The PDK used here is ASAP7 with modified .lib files: the timing, capacitance and power values were changed, while the .lef, .gds and wire RC files are unchanged. All results below are for the modified .lib, and differ from what the original PDK gives.

### config.mk
export PLATFORM = asap7
export DESIGN_NAME = mem_access_unit_flat
export DESIGN_NICKNAME = d
export VERILOG_FILES = /design/src/rtl/mem_access_pkg.sv /design/src/rtl/mem_access_unit_if.sv /design/src/rtl/mem_lane_align.sv /design/src/rtl/mem_access_unit.sv /design/src/flat_wrapper.sv
export SDC_FILE = /design/constraint.sdc
export NUM_CORES = 1
export LEC_CHECK = 0
export ABC_AREA = 1
export BC_NLDM_LIB_FILES = /design/modified/asap7sc7p5t_AO_RVT_FF_nldm_211120.lib /design/modified/asap7sc7p5t_INVBUF_RVT_FF_nldm_220122.lib /design/modified/asap7sc7p5t_OA_RVT_FF_nldm_211120.lib /design/modified/asap7sc7p5t_SIMPLE_RVT_FF_nldm_211120.lib /design/modified/asap7sc7p5t_SEQ_RVT_FF_nldm_220123.lib
export BUFFER_PORTS_ARGS = -buffer_cell BUFx2_ASAP7_75t_R
export CAP_MARGIN = 25
export CORE_UTILIZATION = 50
export CORNER = BC
export CTS_CLUSTER_DIAMETER = 8
export DETAILED_ROUTE_END_ITERATION = 7
export PLACE_DENSITY = 0.75
export SETUP_SLACK_MARGIN = 20.0
export SKIP_LAST_GASP = 1
export SLEW_MARGIN = 20
export SYNTH_ARGS = -nofsm -noshare
export SYNTH_HDL_FRONTEND = slang
export SYNTH_SLANG_ARGS = --single-unit
### constraint.sdc
# times in ps, capacitances in fF
create_clock -name clk -period 2370 [get_ports clk]
set_input_delay 711 -clock clk [delete_from_list [all_inputs] [get_ports clk]]
set_output_delay 711 -clock clk [all_outputs]
set_load 10 [all_outputs]
### src/rtl/mem_access_pkg.sv
// mem_access_pkg
//    Shared definitions for the load/store unit: datapath width, default
//    memory depth, access-size encodings and the FSM state encoding.
package mem_access_pkg;

   localparam int DATA_W        = 32;
   localparam int MEM_WORDS_DEF = 128;

   typedef enum logic [1:0] {
      SZ_BYTE = 2'b00,
      SZ_HALF = 2'b01,
      SZ_WORD = 2'b10,
      SZ_ILL  = 2'b11
   } size_e;

   typedef enum logic [1:0] {
      IDLE = 2'b00,
      RD   = 2'b01,
      WR   = 2'b10,
      RESP = 2'b11
   } state_e;

endpackage

### src/rtl/mem_access_unit_if.sv
// mem_access_unit_if
//    Bundles the CPU-side request/response handshake and the word-addressed
//    data-memory port of mem_access_unit.
//    slave  : view of the load/store unit (takes requests, drives memory)
//    master : view of the environment (issues requests, models memory)
interface mem_access_unit_if;
   import mem_access_pkg::*;

   // request / response
   logic              req_valid;
   logic              req_ready;
   logic              req_write;
   logic [1:0]        req_size;
   logic              req_signed;
   logic [DATA_W-1:0] req_addr;
   logic [DATA_W-1:0] req_wdata;
   logic              resp_valid;
   logic [DATA_W-1:0] resp_rdata;
   logic              resp_err;

   // data memory
   logic [DATA_W-1:0] mem_addr;
   logic [DATA_W-1:0] mem_wdata;
   logic              mem_write;
   logic              mem_read;
   logic [DATA_W-1:0] mem_rdata;

   modport slave (
      input  req_valid, req_write, req_size, req_signed, req_addr, req_wdata,
      input  mem_rdata,
      output req_ready, resp_valid, resp_rdata, resp_err,
      output mem_addr, mem_wdata, mem_write, mem_read
   );

   modport master (
      output req_valid, req_write, req_size, req_signed, req_addr, req_wdata,
      output mem_rdata,
      input  req_ready, resp_valid, resp_rdata, resp_err,
      input  mem_addr, mem_wdata, mem_write, mem_read
   );

endinterface

### src/rtl/mem_lane_align.sv
// mem_lane_align
//    Purely combinational little-endian lane handling.
//    byte_off : byte offset within the word (addr[1:0])
//    size     : access size encoding (SZ_BYTE/SZ_HALF/SZ_WORD)
//    sign_ext : sign-extend sub-word loads when set
//    ld_word  : memory word being loaded        -> ld_data : extracted, extended value
//    st_base  : current memory word (read back)  -> st_word : word with lane replaced
//    st_data  : right-aligned store data
module mem_lane_align
   import mem_access_pkg::*;
(
   input  logic [1:0]        byte_off,
   input  logic [1:0]        size,
   input  logic              sign_ext,
   input  logic [DATA_W-1:0] ld_word,
   output logic [DATA_W-1:0] ld_data,
   input  logic [DATA_W-1:0] st_base,
   input  logic [DATA_W-1:0] st_data,
   output logic [DATA_W-1:0] st_word
);

   logic [4:0]  byte_lsb;
   logic [4:0]  half_lsb;
   logic [7:0]  ld_byte;
   logic [15:0] ld_half;

   always_comb begin
      byte_lsb = {byte_off, 3'b000};
      half_lsb = {byte_off[1], 4'b0000};
      ld_byte  = ld_word[byte_lsb +: 8];
      ld_half  = ld_word[half_lsb +: 16];

      ld_data = ld_word;
      st_word = st_data;
      case (size)
         SZ_BYTE: begin
            ld_data = sign_ext ? {{24{ld_byte[7]}}, ld_byte} : {24'h0, ld_byte};
            st_word = st_base;
            st_word[byte_lsb +: 8] = st_data[7:0];
         end
         SZ_HALF: begin
            ld_data = sign_ext ? {{16{ld_half[15]}}, ld_half} : {16'h0, ld_half};
            st_word = st_base;
            st_word[half_lsb +: 16] = st_data[15:0];
         end
         default: begin
            // full word: no extension, store replaces the whole word
            ld_data = ld_word;
            st_word = st_data;
         end
      endcase
   end

endmodule

### src/rtl/mem_access_unit.sv
// mem_access_unit
//    Load/store initiator between the CPU and a word-addressed data memory.
//    Byte addresses are turned into word-indexed read/write cycles; sub-word
//    stores are done as read-modify-write.
//    clk, rst : clock and asynchronous active-high reset
//    bus      : request/response handshake plus memory port (slave view)
module mem_access_unit
   import mem_access_pkg::*;
#(
   parameter int MEM_WORDS = MEM_WORDS_DEF
) (
   input  logic             clk,
   input  logic             rst,
   mem_access_unit_if.slave bus
);

   state_e            state_q, state_d;
   logic [DATA_W-1:0] addr_q, addr_d;
   logic [1:0]        size_q, size_d;
   logic              signed_q, signed_d;
   logic              write_q, write_d;
   logic [DATA_W-1:0] wdata_q, wdata_d;
   logic [DATA_W-1:0] rdbuf_q, rdbuf_d;
   logic [DATA_W-1:0] rdata_q, rdata_d;
   logic              err_q, err_d;

   logic              req_err;
   logic [DATA_W-1:0] ld_data;
   logic [DATA_W-1:0] st_word;

   mem_lane_align u_align (
      .byte_off (addr_q[1:0]),
      .size     (size_q),
      .sign_ext (signed_q),
      .ld_word  (bus.mem_rdata),
      .ld_data  (ld_data),
      .st_base  (rdbuf_q),
      .st_data  (wdata_q),
      .st_word  (st_word)
   );

   // Error conditions evaluated on the incoming request at accept time.
   always_comb begin
      req_err = (bus.req_size == SZ_ILL)
             || ((bus.req_size == SZ_HALF) && bus.req_addr[0])
             || ((bus.req_size == SZ_WORD) && (bus.req_addr[1:0] != 2'b00))
             || ({2'b00, bus.req_addr[31:2]} >= 32'(MEM_WORDS));
   end

   always_comb begin
      state_d  = state_q;
      addr_d   = addr_q;
      size_d   = size_q;
      signed_d = signed_q;
      write_d  = write_q;
      wdata_d  = wdata_q;
      rdbuf_d  = rdbuf_q;
      rdata_d  = rdata_q;
      err_d    = err_q;

      case (state_q)
         IDLE: begin
            if (bus.req_valid) begin
               addr_d   = bus.req_addr;
               size_d   = bus.req_size;
               signed_d = bus.req_signed;
               write_d  = bus.req_write;
               wdata_d  = bus.req_wdata;
               err_d    = req_err;
               rdata_d  = '0;          // stores and errors return zero
               if (req_err)
                  state_d = RESP;
               else if (!bus.req_write)
                  state_d = RD;
               else if (bus.req_size == SZ_WORD)
                  state_d = WR;        // full word needs no read-back
               else
                  state_d = RD;        // sub-word store: read-modify-write
            end
         end
         RD: begin
            rdbuf_d = bus.mem_rdata;
            if (write_q) begin
               state_d = WR;
            end else begin
               rdata_d = ld_data;
               state_d = RESP;
            end
         end
         WR:      state_d = RESP;
         default: state_d = IDLE;
      endcase
   end

   always_ff @(posedge clk or posedge rst) begin
      if (rst) begin
         state_q  <= IDLE;
         addr_q   <= '0;
         size_q   <= '0;
         signed_q <= 1'b0;
         write_q  <= 1'b0;
         wdata_q  <= '0;
         rdbuf_q  <= '0;
         rdata_q  <= '0;
         err_q    <= 1'b0;
      end else begin
         state_q  <= state_d;
         addr_q   <= addr_d;
         size_q   <= size_d;
         signed_q <= signed_d;
         write_q  <= write_d;
         wdata_q  <= wdata_d;
         rdbuf_q  <= rdbuf_d;
         rdata_q  <= rdata_d;
         err_q    <= err_d;
      end
   end

   always_comb begin
      bus.req_ready  = (state_q == IDLE) && !rst;
      bus.resp_valid = (state_q == RESP);
      bus.resp_err   = err_q;
      bus.resp_rdata = rdata_q;
      bus.mem_read   = (state_q == RD);
      // Gated by rst so an asserted reset never lets a write edge through.
      bus.mem_write  = (state_q == WR) && !rst;
      bus.mem_addr   = ((state_q == RD) || (state_q == WR)) ? {2'b00, addr_q[31:2]} : '0;
      bus.mem_wdata  = (state_q == WR) ? st_word : '0;
   end

endmodule

### src/flat_wrapper.sv
// flat-port wrapper written by rule: the top's interface ports become plain ports
module mem_access_unit_flat import mem_access_pkg::*;
#(
   parameter int MEM_WORDS = MEM_WORDS_DEF
)
  (clk, rst, bus_req_valid, bus_req_write, bus_req_size, bus_req_signed, bus_req_addr, bus_req_wdata, bus_mem_rdata, bus_req_ready, bus_resp_valid, bus_resp_rdata, bus_resp_err, bus_mem_addr, bus_mem_wdata, bus_mem_write, bus_mem_read);
  mem_access_unit_if bus_i ();
  input  logic clk;
  input  logic rst;
  input wire logic [$bits(bus_i.req_valid)-1:0] bus_req_valid;
  input wire logic [$bits(bus_i.req_write)-1:0] bus_req_write;
  input wire logic [$bits(bus_i.req_size)-1:0] bus_req_size;
  input wire logic [$bits(bus_i.req_signed)-1:0] bus_req_signed;
  input wire logic [$bits(bus_i.req_addr)-1:0] bus_req_addr;
  input wire logic [$bits(bus_i.req_wdata)-1:0] bus_req_wdata;
  input wire logic [$bits(bus_i.mem_rdata)-1:0] bus_mem_rdata;
  output wire logic [$bits(bus_i.req_ready)-1:0] bus_req_ready;
  output wire logic [$bits(bus_i.resp_valid)-1:0] bus_resp_valid;
  output wire logic [$bits(bus_i.resp_rdata)-1:0] bus_resp_rdata;
  output wire logic [$bits(bus_i.resp_err)-1:0] bus_resp_err;
  output wire logic [$bits(bus_i.mem_addr)-1:0] bus_mem_addr;
  output wire logic [$bits(bus_i.mem_wdata)-1:0] bus_mem_wdata;
  output wire logic [$bits(bus_i.mem_write)-1:0] bus_mem_write;
  output wire logic [$bits(bus_i.mem_read)-1:0] bus_mem_read;
  assign bus_i.req_valid = bus_req_valid;
  assign bus_i.req_write = bus_req_write;
  assign bus_i.req_size = bus_req_size;
  assign bus_i.req_signed = bus_req_signed;
  assign bus_i.req_addr = bus_req_addr;
  assign bus_i.req_wdata = bus_req_wdata;
  assign bus_i.mem_rdata = bus_mem_rdata;
  assign bus_req_ready = bus_i.req_ready;
  assign bus_resp_valid = bus_i.resp_valid;
  assign bus_resp_rdata = bus_i.resp_rdata;
  assign bus_resp_err = bus_i.resp_err;
  assign bus_mem_addr = bus_i.mem_addr;
  assign bus_mem_wdata = bus_i.mem_wdata;
  assign bus_mem_write = bus_i.mem_write;
  assign bus_mem_read = bus_i.mem_read;
  mem_access_unit #(.MEM_WORDS(MEM_WORDS)) u_core (.clk(clk), .rst(rst), .bus(bus_i));
endmodule
### asap7_excerpts/config.mk
# From asap7/config.mk (excerpt)
# The design's config.mk overrides what is set with ?=.
export DONT_USE_CELLS          = *x1p*_ASAP7* *xp*_ASAP7*
export DONT_USE_CELLS          += SDF* ICG*
export IO_PLACER_H             ?= M4
export IO_PLACER_V             ?= M5
export PLACE_DENSITY ?= 0.60
export MIN_ROUTING_LAYER       ?= M2
export MIN_CLK_ROUTING_LAYER   ?= M4
export MAX_ROUTING_LAYER       ?= M7
### asap7_excerpts/tech.lef
# From asap7/lef/asap7_tech_1x_201209.lef (excerpt)
LAYER M1
  TYPE ROUTING ;
  DIRECTION VERTICAL ;
  PITCH 0.036 ;
  WIDTH 0.018 ;
END M1
LAYER M2
  TYPE ROUTING ;
  DIRECTION HORIZONTAL ;
  WIDTH 0.018 ;
  PITCH 0.045 0.036 ;
END M2
LAYER M3
  TYPE ROUTING ;
  DIRECTION VERTICAL ;
  PITCH 0.036 ;
  WIDTH 0.018 ;
END M3
LAYER M4
  TYPE ROUTING ;
  DIRECTION HORIZONTAL ;
  PITCH 0.048 ;
  WIDTH 0.024 ;
END M4
LAYER M5
  TYPE ROUTING ;
  DIRECTION VERTICAL ;
  PITCH 0.048 ;
  WIDTH 0.024 ;
END M5
LAYER M6
  TYPE ROUTING ;
  DIRECTION HORIZONTAL ;
  PITCH 0.064 ;
  WIDTH 0.032 ;
END M6
LAYER M7
  TYPE ROUTING ;
  DIRECTION VERTICAL ;
  PITCH 0.064 ;
  WIDTH 0.032 ;
  TYPE ROUTING ;
  DIRECTION VERTICAL ;
END M7
# From asap7/lef/asap7sc7p5t_28_R_1x_220121a.lef (excerpt)
SITE asap7sc7p5t
  CLASS CORE ;
  SIZE 0.054 BY 0.270 ;
END asap7sc7p5t
### asap7_excerpts/setRC.tcl
# From asap7/setRC.tcl (excerpt)
# kohm/um and fF/um, for estimates until the routed wires are extracted.
set_layer_rc -layer M2 -resistance 4.62311E-02 -capacitance 1.84542E-01
set_layer_rc -layer M3 -resistance 3.63251E-02 -capacitance 1.53955E-01
set_layer_rc -layer M4 -resistance 2.03083E-02 -capacitance 1.89434E-01
set_layer_rc -layer M5 -resistance 1.93005E-02 -capacitance 1.71593E-01
set_layer_rc -layer M6 -resistance 1.18619E-02 -capacitance 1.76146E-01
set_layer_rc -layer M7 -resistance 1.25311E-02 -capacitance 1.47030E-01
set_wire_rc -signal -resistance 3.23151E-02 -capacitance 1.73323E-01
set_wire_rc -clock -resistance 5.13971E-02 -capacitance 1.44549E-01
### asap7_excerpts/modified/cells.lib
/* modified .lib: these are not the original PDK's values */
/* Excerpt of the modified library that the flow read. It holds, for a selection of cell families,
   the type with the most instances after synthesis of the first run. It also covers part of the
   worst setup path after layout of the first run. Some of that path's arcs have their delay table,
   with only the index points near the path's slews and loads. The other tables are samples, cut to
   their first index points. All files have the units and conditions of the first. Everything else
   is left out. */
/* /design/modified/asap7sc7p5t_AO_RVT_FF_nldm_211120.lib (modified) */
library (asap7sc7p5t_AO_RVT_FF_nldm_211120) {
  delay_model : table_lookup;
  capacitive_load_unit (1,ff);
  leakage_power_unit : "1pW";
  time_unit : "1ps";
  voltage_unit : "1V";
  nom_voltage : 0.77;
  lu_table_template (delay_template_7x7_x1) {
    variable_1 : input_net_transition;
    variable_2 : total_output_net_capacitance;
  }
  power_lut_template (power_template_7x7_x1) {
    variable_1 : input_transition_time;
    variable_2 : total_output_net_capacitance;
  }
  cell (AO21x1_ASAP7_75t_R) {
    area : 0.08748;
    leakage_power () {
      value : 49.2091;
    }
    pin (Y) {
      direction : output;
      function : "(A1 * A2) + (B)";
      max_capacitance : 46.08;
      timing () {
        related_pin : "A1";
        timing_sense : positive_unate;
        timing_type : combinational;
        cell_rise (delay_template_7x7_x1) {
          index_1 ("5, 10, 20");
          index_2 ("0.72, 1.44");
          values ( \
            "17.4738, 20.6974", \
            "18.718, 21.9468", \
            "20.778, 24.0659" \
          );
        }
      }
      internal_power () {
        related_pin : "B";
        when : "(!A1 * !A2)";
        rise_power (power_template_7x7_x1) {
          index_1 ("5, 10");
          index_2 ("0.72, 1.44, 2.88");
          values ( \
            "0.0921766, 0.096513, 0.100274", \
            "0.0877507, 0.091319, 0.0952114" \
          );
        }
      }
    }
    pin (A1) {
      direction : input;
      capacitance : 0.78741;
      rise_capacitance : 0.78741;
      fall_capacitance : 0.776728;
    }
    pin (A2) {
      direction : input;
      capacitance : 0.8054;
      rise_capacitance : 0.8054;
      fall_capacitance : 0.805181;
    }
    pin (B) {
      direction : input;
      capacitance : 0.805768;
      rise_capacitance : 0.796059;
      fall_capacitance : 0.805768;
    }
  }
}
/* /design/modified/asap7sc7p5t_INVBUF_RVT_FF_nldm_220122.lib (modified) */
library (asap7sc7p5t_INVBUF_RVT_FF_nldm_211120) {
  lu_table_template (delay_template_7x7_x1) {
    variable_1 : input_net_transition;
    variable_2 : total_output_net_capacitance;
  }
  cell (BUFx2_ASAP7_75t_R) {
    area : 0.0729;
    leakage_power () {
      value : 60.885;
    }
    pin (Y) {
      direction : output;
      function : "A";
      max_capacitance : 92.16;
      timing () {
        related_pin : "A";
        timing_sense : positive_unate;
        timing_type : combinational;
        cell_rise (delay_template_7x7_x1) {
          index_1 ("10, 20, 40");
          index_2 ("5.76, 11.52");
          values ( \
            "25.9819, 35.6801", \
            "29.3668, 39.0636", \
            "34.1134, 43.9027" \
          );
        }
        cell_fall (delay_template_7x7_x1) {
          index_1 ("5, 10");
          index_2 ("1.44, 2.88, 5.76");
          values ( \
            "16.7439, 19.5069, 24.2762", \
            "18.7912, 21.5564, 26.2891" \
          );
        }
      }
    }
    pin (A) {
      direction : input;
      capacitance : 0.502027;
      rise_capacitance : 0.502027;
      fall_capacitance : 0.501734;
    }
  }
  cell (INVx1_ASAP7_75t_R) {
    area : 0.04374;
    leakage_power () {
      value : 32.6162;
    }
    pin (Y) {
      direction : output;
      function : "!A";
      max_capacitance : 46.08;
    }
    pin (A) {
      direction : input;
      capacitance : 0.717902;
      rise_capacitance : 0.717862;
      fall_capacitance : 0.717902;
    }
  }
  cell (INVx3_ASAP7_75t_R) {
    area : 0.0729;
    pin (Y) {
      direction : output;
      function : "!A";
      max_capacitance : 92.16;
      timing () {
        related_pin : "A";
        timing_sense : negative_unate;
        timing_type : combinational;
        cell_rise (delay_template_7x7_x1) {
          index_1 ("10, 20, 40");
          index_2 ("23.04, 46.08");
          values ( \
            "24.6565, 44.5835", \
            "28.1768, 47.9254", \
            "35.0714, 54.8676" \
          );
        }
      }
    }
    pin (A) {
      direction : input;
      capacitance : 2.05742;
      rise_capacitance : 2.0566;
      fall_capacitance : 2.05742;
    }
  }
}
/* /design/modified/asap7sc7p5t_OA_RVT_FF_nldm_211120.lib (modified) */
library (asap7sc7p5t_OA_RVT_FF_nldm_211120) {
  lu_table_template (delay_template_7x7_x1) {
    variable_1 : input_net_transition;
    variable_2 : total_output_net_capacitance;
  }
  cell (OAI21x1_ASAP7_75t_R) {
    area : 0.11664;
    leakage_power () {
      value : 76.9227;
    }
    pin (Y) {
      direction : output;
      function : "(!A1 * !A2) + (!B)";
      max_capacitance : 46.08;
      timing () {
        related_pin : "A1";
        timing_sense : negative_unate;
        timing_type : combinational;
        cell_rise (delay_template_7x7_x1) {
          index_1 ("5, 10");
          index_2 ("0.72, 1.44, 2.88");
          values ( \
            "13.5709, 16.9813, 23.5797", \
            "16.2505, 19.6074, 26.226" \
          );
        }
      }
    }
    pin (A1) {
      direction : input;
      capacitance : 1.04094;
      rise_capacitance : 1.04094;
      fall_capacitance : 1.02893;
    }
    pin (A2) {
      direction : input;
      capacitance : 0.906293;
      rise_capacitance : 0.905192;
      fall_capacitance : 0.906293;
    }
    pin (B) {
      direction : input;
      capacitance : 1.15827;
      rise_capacitance : 1.15775;
      fall_capacitance : 1.15827;
    }
  }
}
/* /design/modified/asap7sc7p5t_SIMPLE_RVT_FF_nldm_211120.lib (modified) */
library (asap7sc7p5t_SIMPLE_RVT_FF_nldm_250407) {
  lu_table_template (delay_template_7x7) {
    variable_1 : input_net_transition;
    variable_2 : total_output_net_capacitance;
  }
  power_lut_template (power_template_7x7) {
    variable_1 : input_transition_time;
    variable_2 : total_output_net_capacitance;
  }
  cell (AND3x1_ASAP7_75t_R) {
    area : 0.08748;
    cell_leakage_power : 56.0996;
    leakage_power () {
      value : 56.0996;
    }
    pin (Y) {
      direction : output;
      function : "(A * B * C)";
      max_capacitance : 46.08;
      timing () {
        related_pin : "A";
        timing_sense : positive_unate;
        timing_type : combinational;
        cell_rise (delay_template_7x7) {
          index_1 ("80, 160");
          index_2 ("0.72, 1.44, 2.88");
          values ( \
            "32.5894, 35.673, 40.9205", \
            "40.441, 43.7151, 49.0671" \
          );
        }
      }
    }
    pin (A) {
      direction : input;
      capacitance : 0.777453;
      rise_capacitance : 0.776382;
      fall_capacitance : 0.777453;
    }
    pin (B) {
      direction : input;
      capacitance : 0.728812;
      rise_capacitance : 0.728812;
      fall_capacitance : 0.715518;
    }
    pin (C) {
      direction : input;
      capacitance : 0.768046;
      rise_capacitance : 0.768046;
      fall_capacitance : 0.753839;
    }
  }
  cell (NAND2x1_ASAP7_75t_R) {
    area : 0.08748;
    cell_leakage_power : 77.4042;
    leakage_power () {
      value : 77.4042;
    }
    pin (Y) {
      direction : output;
      function : "(!A) + (!B)";
      max_capacitance : 46.08;
      timing () {
        related_pin : "A";
        timing_sense : negative_unate;
        timing_type : combinational;
        cell_rise (delay_template_7x7) {
          index_1 ("5, 10, 20");
          index_2 ("0.72, 1.44, 2.88");
          values ( \
            "9.46103, 11.9038, 16.6521", \
            "11.4607, 13.918, 18.6987", \
            "14.999, 17.9229, 22.8921" \
          );
        }
      }
    }
    pin (A) {
      direction : input;
      capacitance : 1.35951;
      rise_capacitance : 1.35951;
      fall_capacitance : 1.31709;
    }
    pin (B) {
      direction : input;
      capacitance : 1.36149;
      rise_capacitance : 1.35946;
      fall_capacitance : 1.36149;
    }
  }
  cell (NOR2x1_ASAP7_75t_R) {
    area : 0.08748;
    cell_leakage_power : 34.8634;
    leakage_power () {
      value : 34.8634;
    }
    pin (Y) {
      direction : output;
      function : "(!A * !B)";
      max_capacitance : 46.08;
      timing () {
        related_pin : "A";
        timing_sense : negative_unate;
        timing_type : combinational;
        cell_rise (delay_template_7x7) {
          index_1 ("5, 10, 20");
          index_2 ("0.72, 1.44");
          values ( \
            "8.9924, 11.496", \
            "10.6076, 13.1912", \
            "12.6886, 15.7689" \
          );
        }
      }
      internal_power () {
        related_pin : "B";
        rise_power (power_template_7x7) {
          index_1 ("5, 10");
          index_2 ("0.72, 1.44");
          values ( \
            "0.54781, 0.56047", \
            "0.533735, 0.544234" \
          );
        }
      }
    }
    pin (A) {
      direction : input;
      capacitance : 1.1766;
      rise_capacitance : 1.13697;
      fall_capacitance : 1.1766;
    }
    pin (B) {
      direction : input;
      capacitance : 1.19253;
      rise_capacitance : 1.19253;
      fall_capacitance : 1.19041;
    }
  }
  cell (OR4x1_ASAP7_75t_R) {
    area : 0.10206;
    cell_leakage_power : 76.4849;
    leakage_power () {
      value : 76.4849;
    }
    pin (Y) {
      direction : output;
      function : "(A) + (B) + (C) + (D)";
      max_capacitance : 46.08;
      timing () {
        related_pin : "A";
        timing_sense : positive_unate;
        timing_type : combinational;
        cell_rise (delay_template_7x7) {
          index_1 ("5, 10, 20");
          index_2 ("0.72, 1.44");
          values ( \
            "18.4265, 22.231", \
            "21.0593, 24.8684", \
            "24.6885, 28.5736" \
          );
        }
      }
    }
    pin (A) {
      direction : input;
      capacitance : 0.7489;
      rise_capacitance : 0.7489;
      fall_capacitance : 0.747133;
    }
    pin (B) {
      direction : input;
      capacitance : 0.699555;
      rise_capacitance : 0.686444;
      fall_capacitance : 0.699555;
    }
    pin (C) {
      direction : input;
      capacitance : 0.698061;
      rise_capacitance : 0.683619;
      fall_capacitance : 0.698061;
    }
    pin (D) {
      direction : input;
      capacitance : 0.718705;
      rise_capacitance : 0.703004;
      fall_capacitance : 0.718705;
    }
  }
  cell (TIEHIx1_ASAP7_75t_R) {
    area : 0.04374;
    cell_leakage_power : 0.735119;
    leakage_power () {
      value : 0.735119;
    }
    pin (H) {
      direction : output;
      function : "1";
    }
  }
}
/* /design/modified/asap7sc7p5t_SEQ_RVT_FF_nldm_220123.lib (modified) */
library (asap7sc7p5t_SEQ_RVT_FF_nldm_220123) {
  lu_table_template (delay_template_7x7) {
    variable_1 : input_net_transition;
    variable_2 : total_output_net_capacitance;
  }
  power_lut_template (passive_power_template_7x1) {
    variable_1 : input_transition_time;
  }
  cell (DFFASRHQNx1_ASAP7_75t_R) {
    area : 0.37908;
    leakage_power () {
      value : 125.843;
    }
    pin (QN) {
      direction : output;
      function : "IQN";
      max_capacitance : 46.08;
      timing () {
        related_pin : "CLK";
        timing_sense : non_unate;
        timing_type : rising_edge;
        cell_rise (delay_template_7x7) {
          index_1 ("5, 10, 20");
          index_2 ("0.72, 1.44");
          values ( \
            "44.7021, 48.9757", \
            "46.5354, 50.8212", \
            "49.8118, 54.0981" \
          );
        }
      }
    }
    pin (CLK) {
      direction : input;
      capacitance : 0.437742;
      rise_capacitance : 0.437742;
      fall_capacitance : 0.437573;
      internal_power () {
        when : "(!D * !RESETN * !SETN * !QN)";
        rise_power (passive_power_template_7x1) {
          index_1 ("5, 10, 20");
          values ( \
            "0.311085, 0.306584, 0.302224" \
          );
        }
      }
    }
    pin (D) {
      direction : input;
      capacitance : 0.542383;
      rise_capacitance : 0.542383;
      fall_capacitance : 0.539845;
    }
    pin (RESETN) {
      direction : input;
      capacitance : 0.698531;
      rise_capacitance : 0.698531;
      fall_capacitance : 0.696264;
    }
    pin (SETN) {
      direction : input;
      capacitance : 1.01308;
      rise_capacitance : 1.01104;
      fall_capacitance : 1.01308;
    }
    ff (IQN,IQNN) {
      clear : "!SETN";
      clocked_on : "CLK";
      next_state : "!D";
      preset : "!RESETN";
    }
  }
}
Results with the modified .lib:
The excerpt's cells in the synthesized netlist of the first run
instances and area
  library cell      number  area of all instances (um2)
  AO21x1            137     11.985
  NOR2x1            137     11.985
  DFFASRHQNx1       135     51.176
  INVx1             98      4.287
  NAND2x1           76      6.648
  AND3x1            47      4.112
  BUFx2             42      3.062
  OAI21x1           36      4.199
  OR4x1             1       0.102
  INVx3             1       0.073
  TIEHIx1           1       0.044
  other types (19)  156     18.808
  all cells         867     116.480

Worst setup path after layout of the first run, arc by arc
Loads are pin plus wire capacitance. Wire resistance can move a delay away from a plain table lookup.

start of the path
  path type = in2out
  input arrival = 711.0 ps

arc by arc
  library cell  arc     edges         input wire delay (ps)  slew at the input (ps)  fanout  load (fF)  arc delay (ps)
  BUFx2         A to Y  fall to fall  0.0                    0.1                     1       2.10       15.9
  INVx3         A to Y  fall to rise  0.2                    10.9                    49      45.47      30.0
  AND3x1        A to Y  rise to rise  29.7                   132.7                   1       0.68       37.6
  BUFx2         A to Y  rise to rise  0.1                    12.8                    1       10.23      34.0

end of the path
  data arrival time = 859.2 ps
  data required time = 1659.0 ps
  path slack = 799.8 ps

Results with the modified .lib:
==> summary.md, run 1 <==
| Metric | Value |
|---|---|
| Post-route cell area | approximately 140 um2 |
| Placer Congestion | 0.5786 |
| Synthesized instance count | roughly 870 |
| Synthesis warning total | 1 |
| DP Wirelength | 2117 um |
| First-pass GRT wire length | 4282 um |
| Syn Area/Cell | 0.1343 um2 |
| Yosys reg bits | approximately 140 |
| Outcome | finished, final reports clean |
| Synth top area cells | DFFASRHQNx1 (44%), AO21x1 (10%), NOR2x1 (10%) |
| Post_cts resized | 0 |
| CTS tree | done |
| Synth top area share | 0.4394 |
| WS Path Type | input port to primary output |
| Top Ports | 204 |
| Final Hold Fails | 0 |
| Placed cell areas | 136.9 um2 |
| Max Freq | ~640 MHz |
| Critical R2R Capture | u_core.state_q[0]$_DFFE_PP0P_ |
| H-tree depth | 4 |
| WL final | 2789 um |
| WHS Endpoint | u_core.bus.resp_rdata[7]$_DFFE_PP0P_ |
| FP Rows | 56 |
| Layout area overhead | 22.28% |
| Die Span Y | 17.26 um |
| CP Capture Type | primary output |
| Pre-Repair DR Iteration Count | 4 |
| Post-route minimum period | 1570 ps |
| Antenna cells | 0 |
| Nets@finish | 1275 |
| Die area | 298.0 um2 |
| CP max FO | 49 |
| Global-route usage over all layers | 0.1126 |
| CP max stage delay | 38 ps |
| Clk slew on worst S/H paths | between 10 and 15 ps |
| Crit path top cell by count | BUFx2 |
| WL per Instance | 2.150 um |
| Max-cap violation count | 0 |
| GRT overflow | 0 |
| Clock Skew | 3.791 ps |
| Largest net degree at the start of global routing | 90 |
| Final Cycle Share | 0.6625 |
| Total Power | ~0.00064 W |
| Hold WS | between 50 and 60 ps |
| Worst EP arrival | 859 ps |
| # hold bufs at CTS | 0 |
| Startpoint types | input port |
| Worst path cell trace | BUFx2 > INVx3 > AND3x1 > BUFx2 |
| Post-synth top area cell | DFFASRHQNx1 |
| Starting Density | 0.5059 |
| CP required | between 1500 and 2000 ps |
| Post-CTS setup buffer count | 0 |
| Pin slew with the least headroom to its limit | about 240 ps |
| Power Density | about 4500 nW/um2 |
| RSZ-0062 raised after global routing | no |
| Worst r2r path cells | 7 |
| Post-DR vias/cell | 6.939 |
| Core ar. | approximately 230 um2 |
| Vias in the first global route | around 8.4k |
| Clock latency on the worst-skew pair | 75 ps |
| # clock sinks | 135 |
| DR vias | 9000 |
| DRC | 0 |
| Final TNS setup | 0 ps |
| Worst hold path class | flop to flop |
| Lkg Pwr | 50.01 nW |
| Total CTS buffers | 17 |
| WHS Path Cells | 1 |
| CTS root buffer | BUFx4 |
| Final Slew Violations | 0 |
| HP Start | u_core.bus.resp_rdata[7]$_DFFE_PP0P_ |
| Worst flop-to-flop path startpoint | u_core.state_q[0]$_DFFE_PP0P_ |
| # setup viols final | 0 |
| CTS max path bufs | 2 |
| Slowest cell on crit path | AND3x1 |
| Filler Cells Inserted | 1297 |
| Initial DRC count | 250 |
| Worst slew margin | 0.2523 |
| Synth cell types | 30 |
| Chip width | roughly 17 um |
| Register area share after synthesis | 0.4394 |
| I/O Buffers | 201 |
| Layout cell share with drive strength beyond 1 | 0.2473 |
| Worst reg2reg setup slack | approximately 1900 ps |
| Post-Syn Area | 116.5 um2 |
| DRT antenna net count | 0 |
| Worst IR Drop VDD | 1353 uV |
-- cell usage in the layout (no fill, tap or decap), types with 2 or more instances in the layout --
| master | count |
|---|---|
| INVx4 | 4 |
| AO22x1 | 20 |
| BUFx3 | 5 |
| OAI21x1 | 36 |
| AOI21x1 | 51 |
| BUFx16f | 5 |
| TIEHIx1 | 135 |
| AOI221x1 | 11 |
| OA21x2 | 19 |
| INVx2 | 3 |
| DFFASRHQNx1 | 135 |
| NOR2x1 | 136 |
| INVx1 | 97 |
| AO21x1 | 137 |
| AOI22x1 | 6 |
| BUFx6f | 3 |
| AND2x2 | 18 |
| TIELOx1 | 2 |
| INVx3 | 4 |
| BUFx2 | 204 |
| NAND2x1 | 76 |
| NOR2x2 | 5 |
| AND3x1 | 46 |
| BUFx10 | 17 |
-- cells by family after synthesis --
group	share of synthesized area
other cells	0.0007510
compound gates	0.2569
flops	0.4394
simple gates	0.2179
buf+inv	0.08512
-- report_power, final --
group / internal, W / switching [W] / total [W]
clock: 0.0000489 / 0.0000331 / 0.0000820
combinational: 0.000116 / 0.000280 / 0.000396
sequential: 0.000127 / 0.0000369 / 0.000164
total: 0.000292 / 0.000350 / 0.000642
-- sequential cells by signal, summed over array words and instances, names as in the netlist --
signal and count:
u_core.bus.resp_err 1, u_core.bus.resp_rdata 32, u_core.write_q 1, u_core.addr_q 32, u_core.size_q 2, u_core.wdata_q 32
u_core.rdbuf_q 32, u_core.signed_q 1, u_core.state_q 2
-- cell type report --
cell class	instances	area, um2	area share
multi-input cells	567	55.48	0.3895
clock inverters	7	0.5249	0.003685
inverters	102	4.636	0.03255
tie cells	137	5.992	0.04207
well taps	112	3.266	0.02293
repair buffers	212	16.32	0.1145
clock buffers	25	5.045	0.03542
flip-flops and latches	135	51.18	0.3593
-- through the flow --
stage               setup slack, ps  cells  utilization
floorplan                     599.3   1002            -
global placement              820.6   1260       0.5897
detailed placement            821.7   1265       0.5944
CTS                           821.0   1297       0.6186
global route                  796.6   1297       0.6186
finish                        799.8   1297       0.6186
-- worst max-delay path by stage --
stage	startpoint	endpoint	slack, ps	cells past startpoint
2_1_floorplan	rst	bus_req_ready	599	2
3_3_place_gp	rst	bus_req_ready	821	4
3_5_place_dp	rst	bus_req_ready	822	4
4_1_cts	rst	bus_req_ready	821	4
5_1_grt	rst	bus_req_ready	797	4
6_report	rst	bus_req_ready	800	4
-- metal layers --
layer  part of all wire  vias up  global-route usage  wire [um]
M7                    0        -                   0          0
M6                    0        0                   0          0
M3                 0.48      696              0.2204       1327
M5                0.037        0             0.03221        102
M2                 0.34     4874              0.2524        949
M4                 0.15      126             0.05040        409
M1                    -     3304                   -          -
-- worst max-delay path: cells and delay by family --
| family | cells | cell delay, ps |
|---|---|---|
| AND/OR/NAND/NOR | 1 | 38 |
| buffers and inverters | 3 | 80 |
-- cell usage after synthesis, drive strengths merged --
| library cell | number |
|---|---|
| OR4 | 1 |
| NOR3 | 1 |
| NAND2 | 76 |
| DFFASRHQN | 135 |
| TIEHI | 1 |
| OA21 | 19 |
| TIELO | 1 |
| AND5 | 1 |
| NOR2 | 141 |
| BUF | 61 |
| AO21 | 138 |
| AOI221 | 11 |
| AOI22 | 6 |
| AND3 | 47 |
| AOI21 | 51 |
| AND4 | 1 |
| AND2 | 18 |
| OAI21 | 36 |
| AO22 | 20 |
| INV | 102 |
No activity file was read; power rests on OpenSTA's default activity.
==> run 2: changes to the inputs <==
- ABC_AREA: 1 -> 0
- PLACE_DENSITY: 0.75 -> 0.79
- clock period: 2370 -> 1310 ps (I/O delays scaled with it)
Results with the modified .lib:
==> run 2 against run 1 <==
Hold slack improved by 8.5 ps. Via count is 2.7% lower. Utilization decreased by 0.58 points. Setup slack got worse by 460 ps.
==> summary.md, run 2 <==
| Metric | Value |
|---|---|
| Die area | 287.9 um2 (-3.4%) |
| # clock sinks | 135 (unchanged) |
| Clock latency on the worst-skew pair | 74 ps (about the same) |
| CP endpoint | bus_mem_wdata[4] |
| Synthesis warning total | 1 (unchanged) |
| Layout cell share with drive strength beyond 1 | 0.4314 (+0.1842) |
| CTS max path bufs | 2 (unchanged) |
| Worst flop-to-flop path startpoint | u_core.state_q[0]$_DFFE_PP0P_ |
| Critical R2R Capture | u_core.bus.resp_rdata[18]$_DFFE_PP0P_ |
| Post_cts resized | 0 (unchanged) |
| Global-route usage over all layers | 0.1167 (+0.004159) |
| RSZ-0062 raised after global routing | no |
| Worst path cell trace | INVx1 > AO21x1 > OA211x2 > BUFx2 |
| Final Cycle Share | 0.7438 |
| # hold bufs at CTS | 0 (unchanged) |
| Lkg Pwr | 53.92 nW (+7.8%) |
| First-pass GRT wire length | 4206 um (-1.8%) |
| DP Wirelength | 2055 um (-2.9%) |
| Placer Congestion | 0.5984 (+3.4%) |
| Worst hold path class | flop to flop |
| Final TNS setup | 0 ps (unchanged) |
| Worst slew margin | 0.2972 (+0.04496) |
| GRT overflow | 0 (unchanged) |
| Pre-Repair DR Iteration Count | 4 (unchanged) |
| Outcome | finished, final reports clean |
| Synth top area cells | DFFASRHQNx1 (46%), OA21x2 (13%), NAND2x1 (8.4%) |
| Register area share after synthesis | 0.4568 (+0.01744) |
| Count leader, synth | OA21x2 |
| Post-route minimum period | 974.4 ps |
| CTS root buffer | BUFx4 |
| Syn Area/Cell | 0.1388 um2 (+3.3%) |
| Worst r2r path cells | 5 (-2) |
| Crit path depth | 4 (unchanged) |
| Power Density | 9284 nW/um2 (+110%) |
| CP max FO | 24 (-51%) |
| Asr flop ratio synth | 1.000 (unchanged) |
| Worst EP arrival | 581 ps (-278 ps) |
| Clock Skew | 3.393 ps (-0.3974 ps) |
| FP Rows | 55 (-1.8%) |
| Chip width | 16.97 um (-1.7%) |
| Synth top area share | 0.4568 (+0.01744) |
| CP required | 917 ps (-742 ps) |
| Post-CTS setup buffer count | 0 (unchanged) |
| # setup viols final | 0 (unchanged) |
| Most common cell after layout, fill and taps aside | BUFx2 |
| Worst IR Drop VDD | 2777 uV (+110%) |
| Total CTS buffers | 17 (unchanged) |
| Pin slew with the least headroom to its limit | 224.9 ps (-14.39 ps) |
| Yosys reg bits | 135 (unchanged) |
| Synth cell types | 27 (-10%) |
| Post-route cell area | 135.6 um2 (-4.8%) |
| Startpoint types | flop |
| Starting Density | 0.5062 (about the same) |
| Critical path launch point | u_core.size_q[1]$_DFFE_PP0P_ |
| Die Span Y | 16.97 um (-1.7%) |
| Post-Syn Area | 112.0 um2 (-3.8%) |
| Vias in the first global route | 8038 (-3.9%) |
| Slowest cell on crit path | DFFASRHQNx1 |
| Layout area overhead | 21.06% |
| I/O Buffers | 201 (unchanged) |
| Clk slew on worst S/H paths | 14 ps (about the same) |
| Max Freq | 1026 MHz |
| Most frequent cells in the layout | BUFx2 (202), OA21x2 (145), DFFASRHQNx1 (135), TIEHIx1 (135), NAND2x1 (108) |
| WS Path Type | flop to primary output |
| Hold WS | 59.15 ps (+8.481 ps) |
| CP max stage delay | 139 ps (+101 ps) |
| Most frequent cells after synthesis | OA21x2 (145), DFFASRHQNx1 (135), NAND2x1 (108) |
| Top Ports | 204 (unchanged) |
| Largest net degree at the start of global routing | 82 (-8.9%) |
| Final Hold Fails | 0 (unchanged) |
| Worst reg2reg setup slack | 713 ps (-1217 ps) |
| Buf/Inv on CP | 2 (-1) |
| H-tree depth | 4 (unchanged) |
| WL final | 2780 um (-0.32%) |
| Placed cell areas | 130.3 um2 (-4.8%) |
| Cell family with most CP delay | compound AO/OA/AOI/OAI gates |
| Final Slew Violations | 0 (unchanged) |
| Total Power | 0.001259 W (+96%) |
| Synthesized instance count | 807 (-6.9%) |
| Post-DR vias/cell | 7.231 (+4.2%) |
| DRC | 0 (unchanged) |
| Max-cap violation count | 0 (unchanged) |
| CP Capture Type | primary output |
| Most used DFF post-synth | DFFASRHQNx1 |
| Antenna cells | 0 (unchanged) |
| Core ar. | 221.3 um2 (-3.9%) |
| DRT antenna net count | 0 (unchanged) |
| CTS tree | done |
| Post-synth top area cell | DFFASRHQNx1 |
| Initial DRC count | 269 (+7.6%) |
| Nets@finish | 1191 (-6.6%) |
| DR vias | 8757 (-2.7%) |
| WL per Instance | 2.296 um (+6.8%) |
-- run 2: metrics by stage --
step	setup slack, ps	cells	util
floorplan	198.9	942	-
global placement	379.0	1179	0.5889
detailed placement	380.0	1179	0.5889
CTS	342.6	1211	0.6128
global route	323.3	1211	0.6128
finish	335.6	1211	0.6128
-- run 2: worst min path at each step --
stage / endpoint / slack [ps] / start / cells after the start
global route: u_core.bus.resp_rdata[6]$_DFFE_PP0P_ / 60 / u_core.bus.resp_rdata[6]$_DFFE_PP0P_ / 2
global placement: u_core.bus.resp_rdata[0]$_DFFE_PP0P_ / 58 / u_core.bus.resp_rdata[0]$_DFFE_PP0P_ / 2
finish: u_core.bus.resp_rdata[1]$_DFFE_PP0P_ / 59 / u_core.bus.resp_rdata[1]$_DFFE_PP0P_ / 2
CTS: u_core.bus.resp_rdata[6]$_DFFE_PP0P_ / 59 / u_core.bus.resp_rdata[6]$_DFFE_PP0P_ / 2
detailed placement: u_core.bus.resp_rdata[4]$_DFFE_PP0P_ / 59 / u_core.bus.resp_rdata[4]$_DFFE_PP0P_ / 2
floorplan: u_core.rdbuf_q[11]$_DFFE_PP0P_ / 65 / u_core.rdbuf_q[11]$_DFFE_PP0P_ / 2
-- run 2: worst register-to-register path, delay by kind of cell, from the launching register on --
kind / cells / stage delay, ps
and+or+nand+nor: 2 / 250
DFF: 1 / 125
buffers and inverters: 1 / 96
AOI/OAI and AO/OA: 2 / 109
-- run 2: metal layers --
metal	vias to the layer above	part of all wire	global-route usage	routed length, um
M7	-	0	0	0
M6	0	0	0	0
M5	0	0.047	0.04046	132
M4	126	0.14	0.04840	402
M3	713	0.47	0.2264	1310
M2	4766	0.34	0.2617	935
M1	3152	-	-	-
-- run 2: power by group --
group / internal, W / switching [W]
combinational: 0.000306 / 0.000474
sequential: 0.000250 / 0.0000856
clock: 0.0000804 / 0.0000628
total: 0.000636 / 0.000623
-- run 2: cell type report --
type / instances / area (um2)
clock inverter: 11 / 0.8748
sequential: 135 / 51.18
clock buffer: 21 / 4.403
tap: 110 / 3.208
timing repair buffer: 205 / 15.00
inverter: 70 / 3.091
fill: 1253 / 85.70
multi-input combinational: 522 / 51.88
tie: 137 / 5.992
-- run 2: cell families (layout without fill, tap and decap cells) --
group,count (synthesis),count (layout),share of synthesized area
flops,135,135,0.4568
compound gates,279,279,0.2706
buf+inv,148,307,0.08017
simple gates,243,243,0.1917
other cells,2,137,0.0007808
==> run 3: changes to the inputs <==
- ABC_AREA: 0 -> 1
- PLACE_DENSITY: 0.79 -> 0.78
- clock period: 1310 -> 830 ps (I/O delays scaled with it)
Results with the modified .lib:
==> run 3 against run 2 <==
Die area grew 3.5%. Sequential power grew 39%. Clock power grew 52%. Combinational power grew 45%. Via count grew 1.7%. Sequential share of layout area shrank 1.8 points. Critical endpoint is now bus_mem_wdata[2]. Register-to-register slack lost 360 ps. Wire length shrank 1.6%. Global-route usage shrank 0.44 points. Clock-buffer cell count grew 1. Hold slack lost 6.3 ps.
==> summary.md, run 3 (synthesized netlist as in run 1, its figures left out) <==
| Metric | Value |
|---|---|
| Outcome | finished, final reports clean |
| Final Cycle Share | 0.8910 |
| WL final | 2736 um (-1.6%) |
| Storage cell area | 51.18 um2 (unchanged) |
| Post-route minimum period | 739.5 ps |
| First-pass GRT wire length | 4283 um (+1.8%) |
| Starting Density | 0.5059 (about the same) |
| Worst path cell trace | INVx4 > AO21x2 > NOR2x2 > INVx5 > AO21x1 > AOI21x1 > BUFx2 |
| WHS Path Cells | 1 (-1) |
| Final Hold Fails | 0 (unchanged) |
| DR vias | 8906 (+1.7%) |
| Post-CTS setup buffer count | 0 (unchanged) |
| Initial DRC count | 183 (-32%) |
| Largest net degree at the start of global routing | 117 (+43%) |
| WHS Endpoint | u_core.bus.resp_rdata[7]$_DFFE_PP0P_ |
| Worst EP arrival | 491 ps (-91 ps) |
| Vias in the first global route | 8229 (+2.4%) |
| CP Capture Type | primary output |
| Final Slew Violations | 0 (unchanged) |
| Dpl cells | 1265 (+7.3%) |
| DRC | 0 (unchanged) |
| DP Wirelength | 2093 um (+1.8%) |
| Worst hold path class | flop to flop |
| Layout cell share with drive strength beyond 1 | 0.2492 (-0.1823) |
| Post-DR vias/cell | 6.851 (-5.3%) |
| Worst slew margin | 0.2767 (-0.02060) |
| Area of the multi-input gates | 55.48 um2 (+6.9%) |
| WS Path Type | flop to primary output |
| Layout area overhead | 22.32% |
| Critical R2R Capture | u_core.bus.resp_rdata[25]$_DFFE_PP0P_ |
| Filler Cells Inserted | 1269 (+1.3%) |
| Clock latency on the worst-skew pair | 75 ps (about the same) |
| WL per Instance | 2.105 um (-8.3%) |
| CP max stage delay | 123 ps (-16 ps) |
| # setup viols final | 0 (unchanged) |
| Post_cts resized | 0 (unchanged) |
| Slowest cell on crit path | DFFASRHQNx1 |
| Post-route non-filler standard cell count | 1300 (+7.3%) |
| # clock sinks | 135 (unchanged) |
| CTS max path bufs | 2 (unchanged) |
| Core ar. | 230.2 um2 (+4.0%) |
| Antenna cells | 0 (unchanged) |
| Clk slew on worst S/H paths | 13 ps (about the same) |
| CTS tree | done |
| Worst r2r path cells | 7 (+2) |
| Sequential share of power | 0.258 (-0.009) |
| FP Rows | 56 (+1.8%) |
| Pin slew with the least headroom to its limit | 231.5 ps (+6.591 ps) |
| Max-cap violation count | 0 (unchanged) |
| Combinational share of power | 0.622 (+0.002) |
| Cell family with most CP delay | compound AO/OA/AOI/OAI gates |
| Die area | 298.0 um2 (+3.5%) |
| GRT overflow | 0 (unchanged) |
| Top Ports | 204 (unchanged) |
| Power Density | 12730 nW/um2 (+37%) |
| Pre-Repair DR Iteration Count | 4 (unchanged) |
| Switch Pwr | 0.0009958 W (+60%) |
| Placer Congestion | 0.5801 (-3.1%) |
| # hold bufs at CTS | 0 (unchanged) |
| Lkg Pwr | 50.11 nW (-7.1%) |
| RSZ-0062 raised after global routing | no |
| CP required | 581 ps (-336 ps) |
| Worst flop-to-flop path startpoint | u_core.size_q[1]$_DFFE_PP0P_ |
| I/O Buffers | 201 (unchanged) |
| H-tree depth | 4 (unchanged) |
| Startpoint types | flop |
| Worst reg2reg setup slack | 350 ps (-364 ps) |
| Int Power | 0.0008184 W (+29%) |
| Final core occ | 0.6188 (+0.006014) |
| Most frequent cells in the layout | BUFx2 (203), AO21x1 (137), NOR2x1 (136), DFFASRHQNx1 (135), TIEHIx1 (135) |
| Global-route usage over all layers | 0.1123 (-0.004411) |
| DRT antenna net count | 0 (unchanged) |
| HP Start | u_core.bus.resp_rdata[7]$_DFFE_PP0P_ |
| Buf/Inv on CP | 3 (+1) |
| Clock Skew | 4.224 ps (+0.8305 ps) |
| Final TNS setup | 0 ps (unchanged) |
| Die Span Y | 17.26 um (+1.7%) |
| CTS root buffer | BUFx4 |
| Total CTS buffers | 17 (unchanged) |
| Clock group share of total power | 0.119 (+0.005) |
| Most common cell after layout, fill and taps aside | BUFx2 |
| Worst IR Drop VDD | 3715 uV (+34%) |
| Sw Ratio | 0.5489 (+0.05441) |
| Nets@finish | 1278 (+7.3%) |
| CP max FO | 23 (-4.2%) |
| Chip width | 17.26 um (+1.7%) |
| Max Freq | 1352 MHz |
[run 3: cell count changes in the layout (fill, tap and decap cells not counted), sizes merged, moves of 29 or more]
cell	delta
AND3	+40
AO21	+84
AOI21	+49
INV	+31
NAND2	-32
NOR2	+99
OA21	-126
OAI21	+33
OR3	-29
[run 3: area by class of cell]
class | instances | share of cell area
tie | 137 | 0.04206
timing repair buffer | 215 | 0.1184
sequential | 135 | 0.3592
clock inverter | 10 | 0.005117
multi-input combinational | 567 | 0.3894
inverter | 102 | 0.03254
tap | 112 | 0.02292
clock buffer | 22 | 0.03039
[run 3: metal layers]
layer / vias up / share of wire / GRT usage / routed length (um)
M7: - / 0 / 0 / 0
M6: 0 / 0 / 0 / 0
M5: 0 / 0.033 / 0.03072 / 90
M4: 114 / 0.15 / 0.04975 / 402
M3: 726 / 0.47 / 0.2138 / 1274
M2: 4756 / 0.35 / 0.2609 / 969
M1: 3310 / - / - / -
[run 3: worst max-delay path by stage]
stage,start,cells after the start,endpoint
6_report,u_core.size_q[1]$_DFFE_PP0P_,7,bus_mem_wdata[2]
4_1_cts,u_core.size_q[1]$_DFFE_PP0P_,7,bus_mem_wdata[2]
3_3_place_gp,u_core.size_q[1]$_DFFE_PP0P_,7,bus_mem_wdata[1]
5_1_grt,u_core.size_q[1]$_DFFE_PP0P_,7,bus_mem_wdata[4]
2_1_floorplan,rst,2,bus_req_ready
3_5_place_dp,u_core.size_q[1]$_DFFE_PP0P_,7,bus_mem_wdata[2]
[run 3: power by group through the flow]
stage / logic, W / clock network (W) / registers [W]
2_1_floorplan: 0.000997 / 0 / 0.000443
3_3_place_gp: 0.00111 / 0 / 0.000471
3_5_place_dp: 0.00112 / 0 / 0.000471
4_1_cts: 0.00112 / 0.000217 / 0.000468
5_1_grt: 0.00117 / 0.000226 / 0.000475
6_report: 0.00113 / 0.000217 / 0.000468
[run 3: per-stage QoR]
stage	power (W)	setup WS (ps)	cell area [um2]	hold WS, ps
after floorplan	0.001440	126.3	122.4	48.72
after global placement	0.001578	179.6	135.9	51.37
after detailed placement	0.001594	171.9	136.7	52.37
after CTS	0.001810	91.13	141.7	52.67
after global routing	0.001872	72.45	142.5	55.24
final	0.001814	90.47	142.5	52.90
[run 3: worst reg2reg max path, stage delays in order, from the launching register on]
cell         delay [ps]
DFFASRHQNx1         123
AND2x2               59
INVx1                73
OAI21x1             107
BUFx6f               39
BUFx6f               24
AOI21x1              14
OAI21x1              23
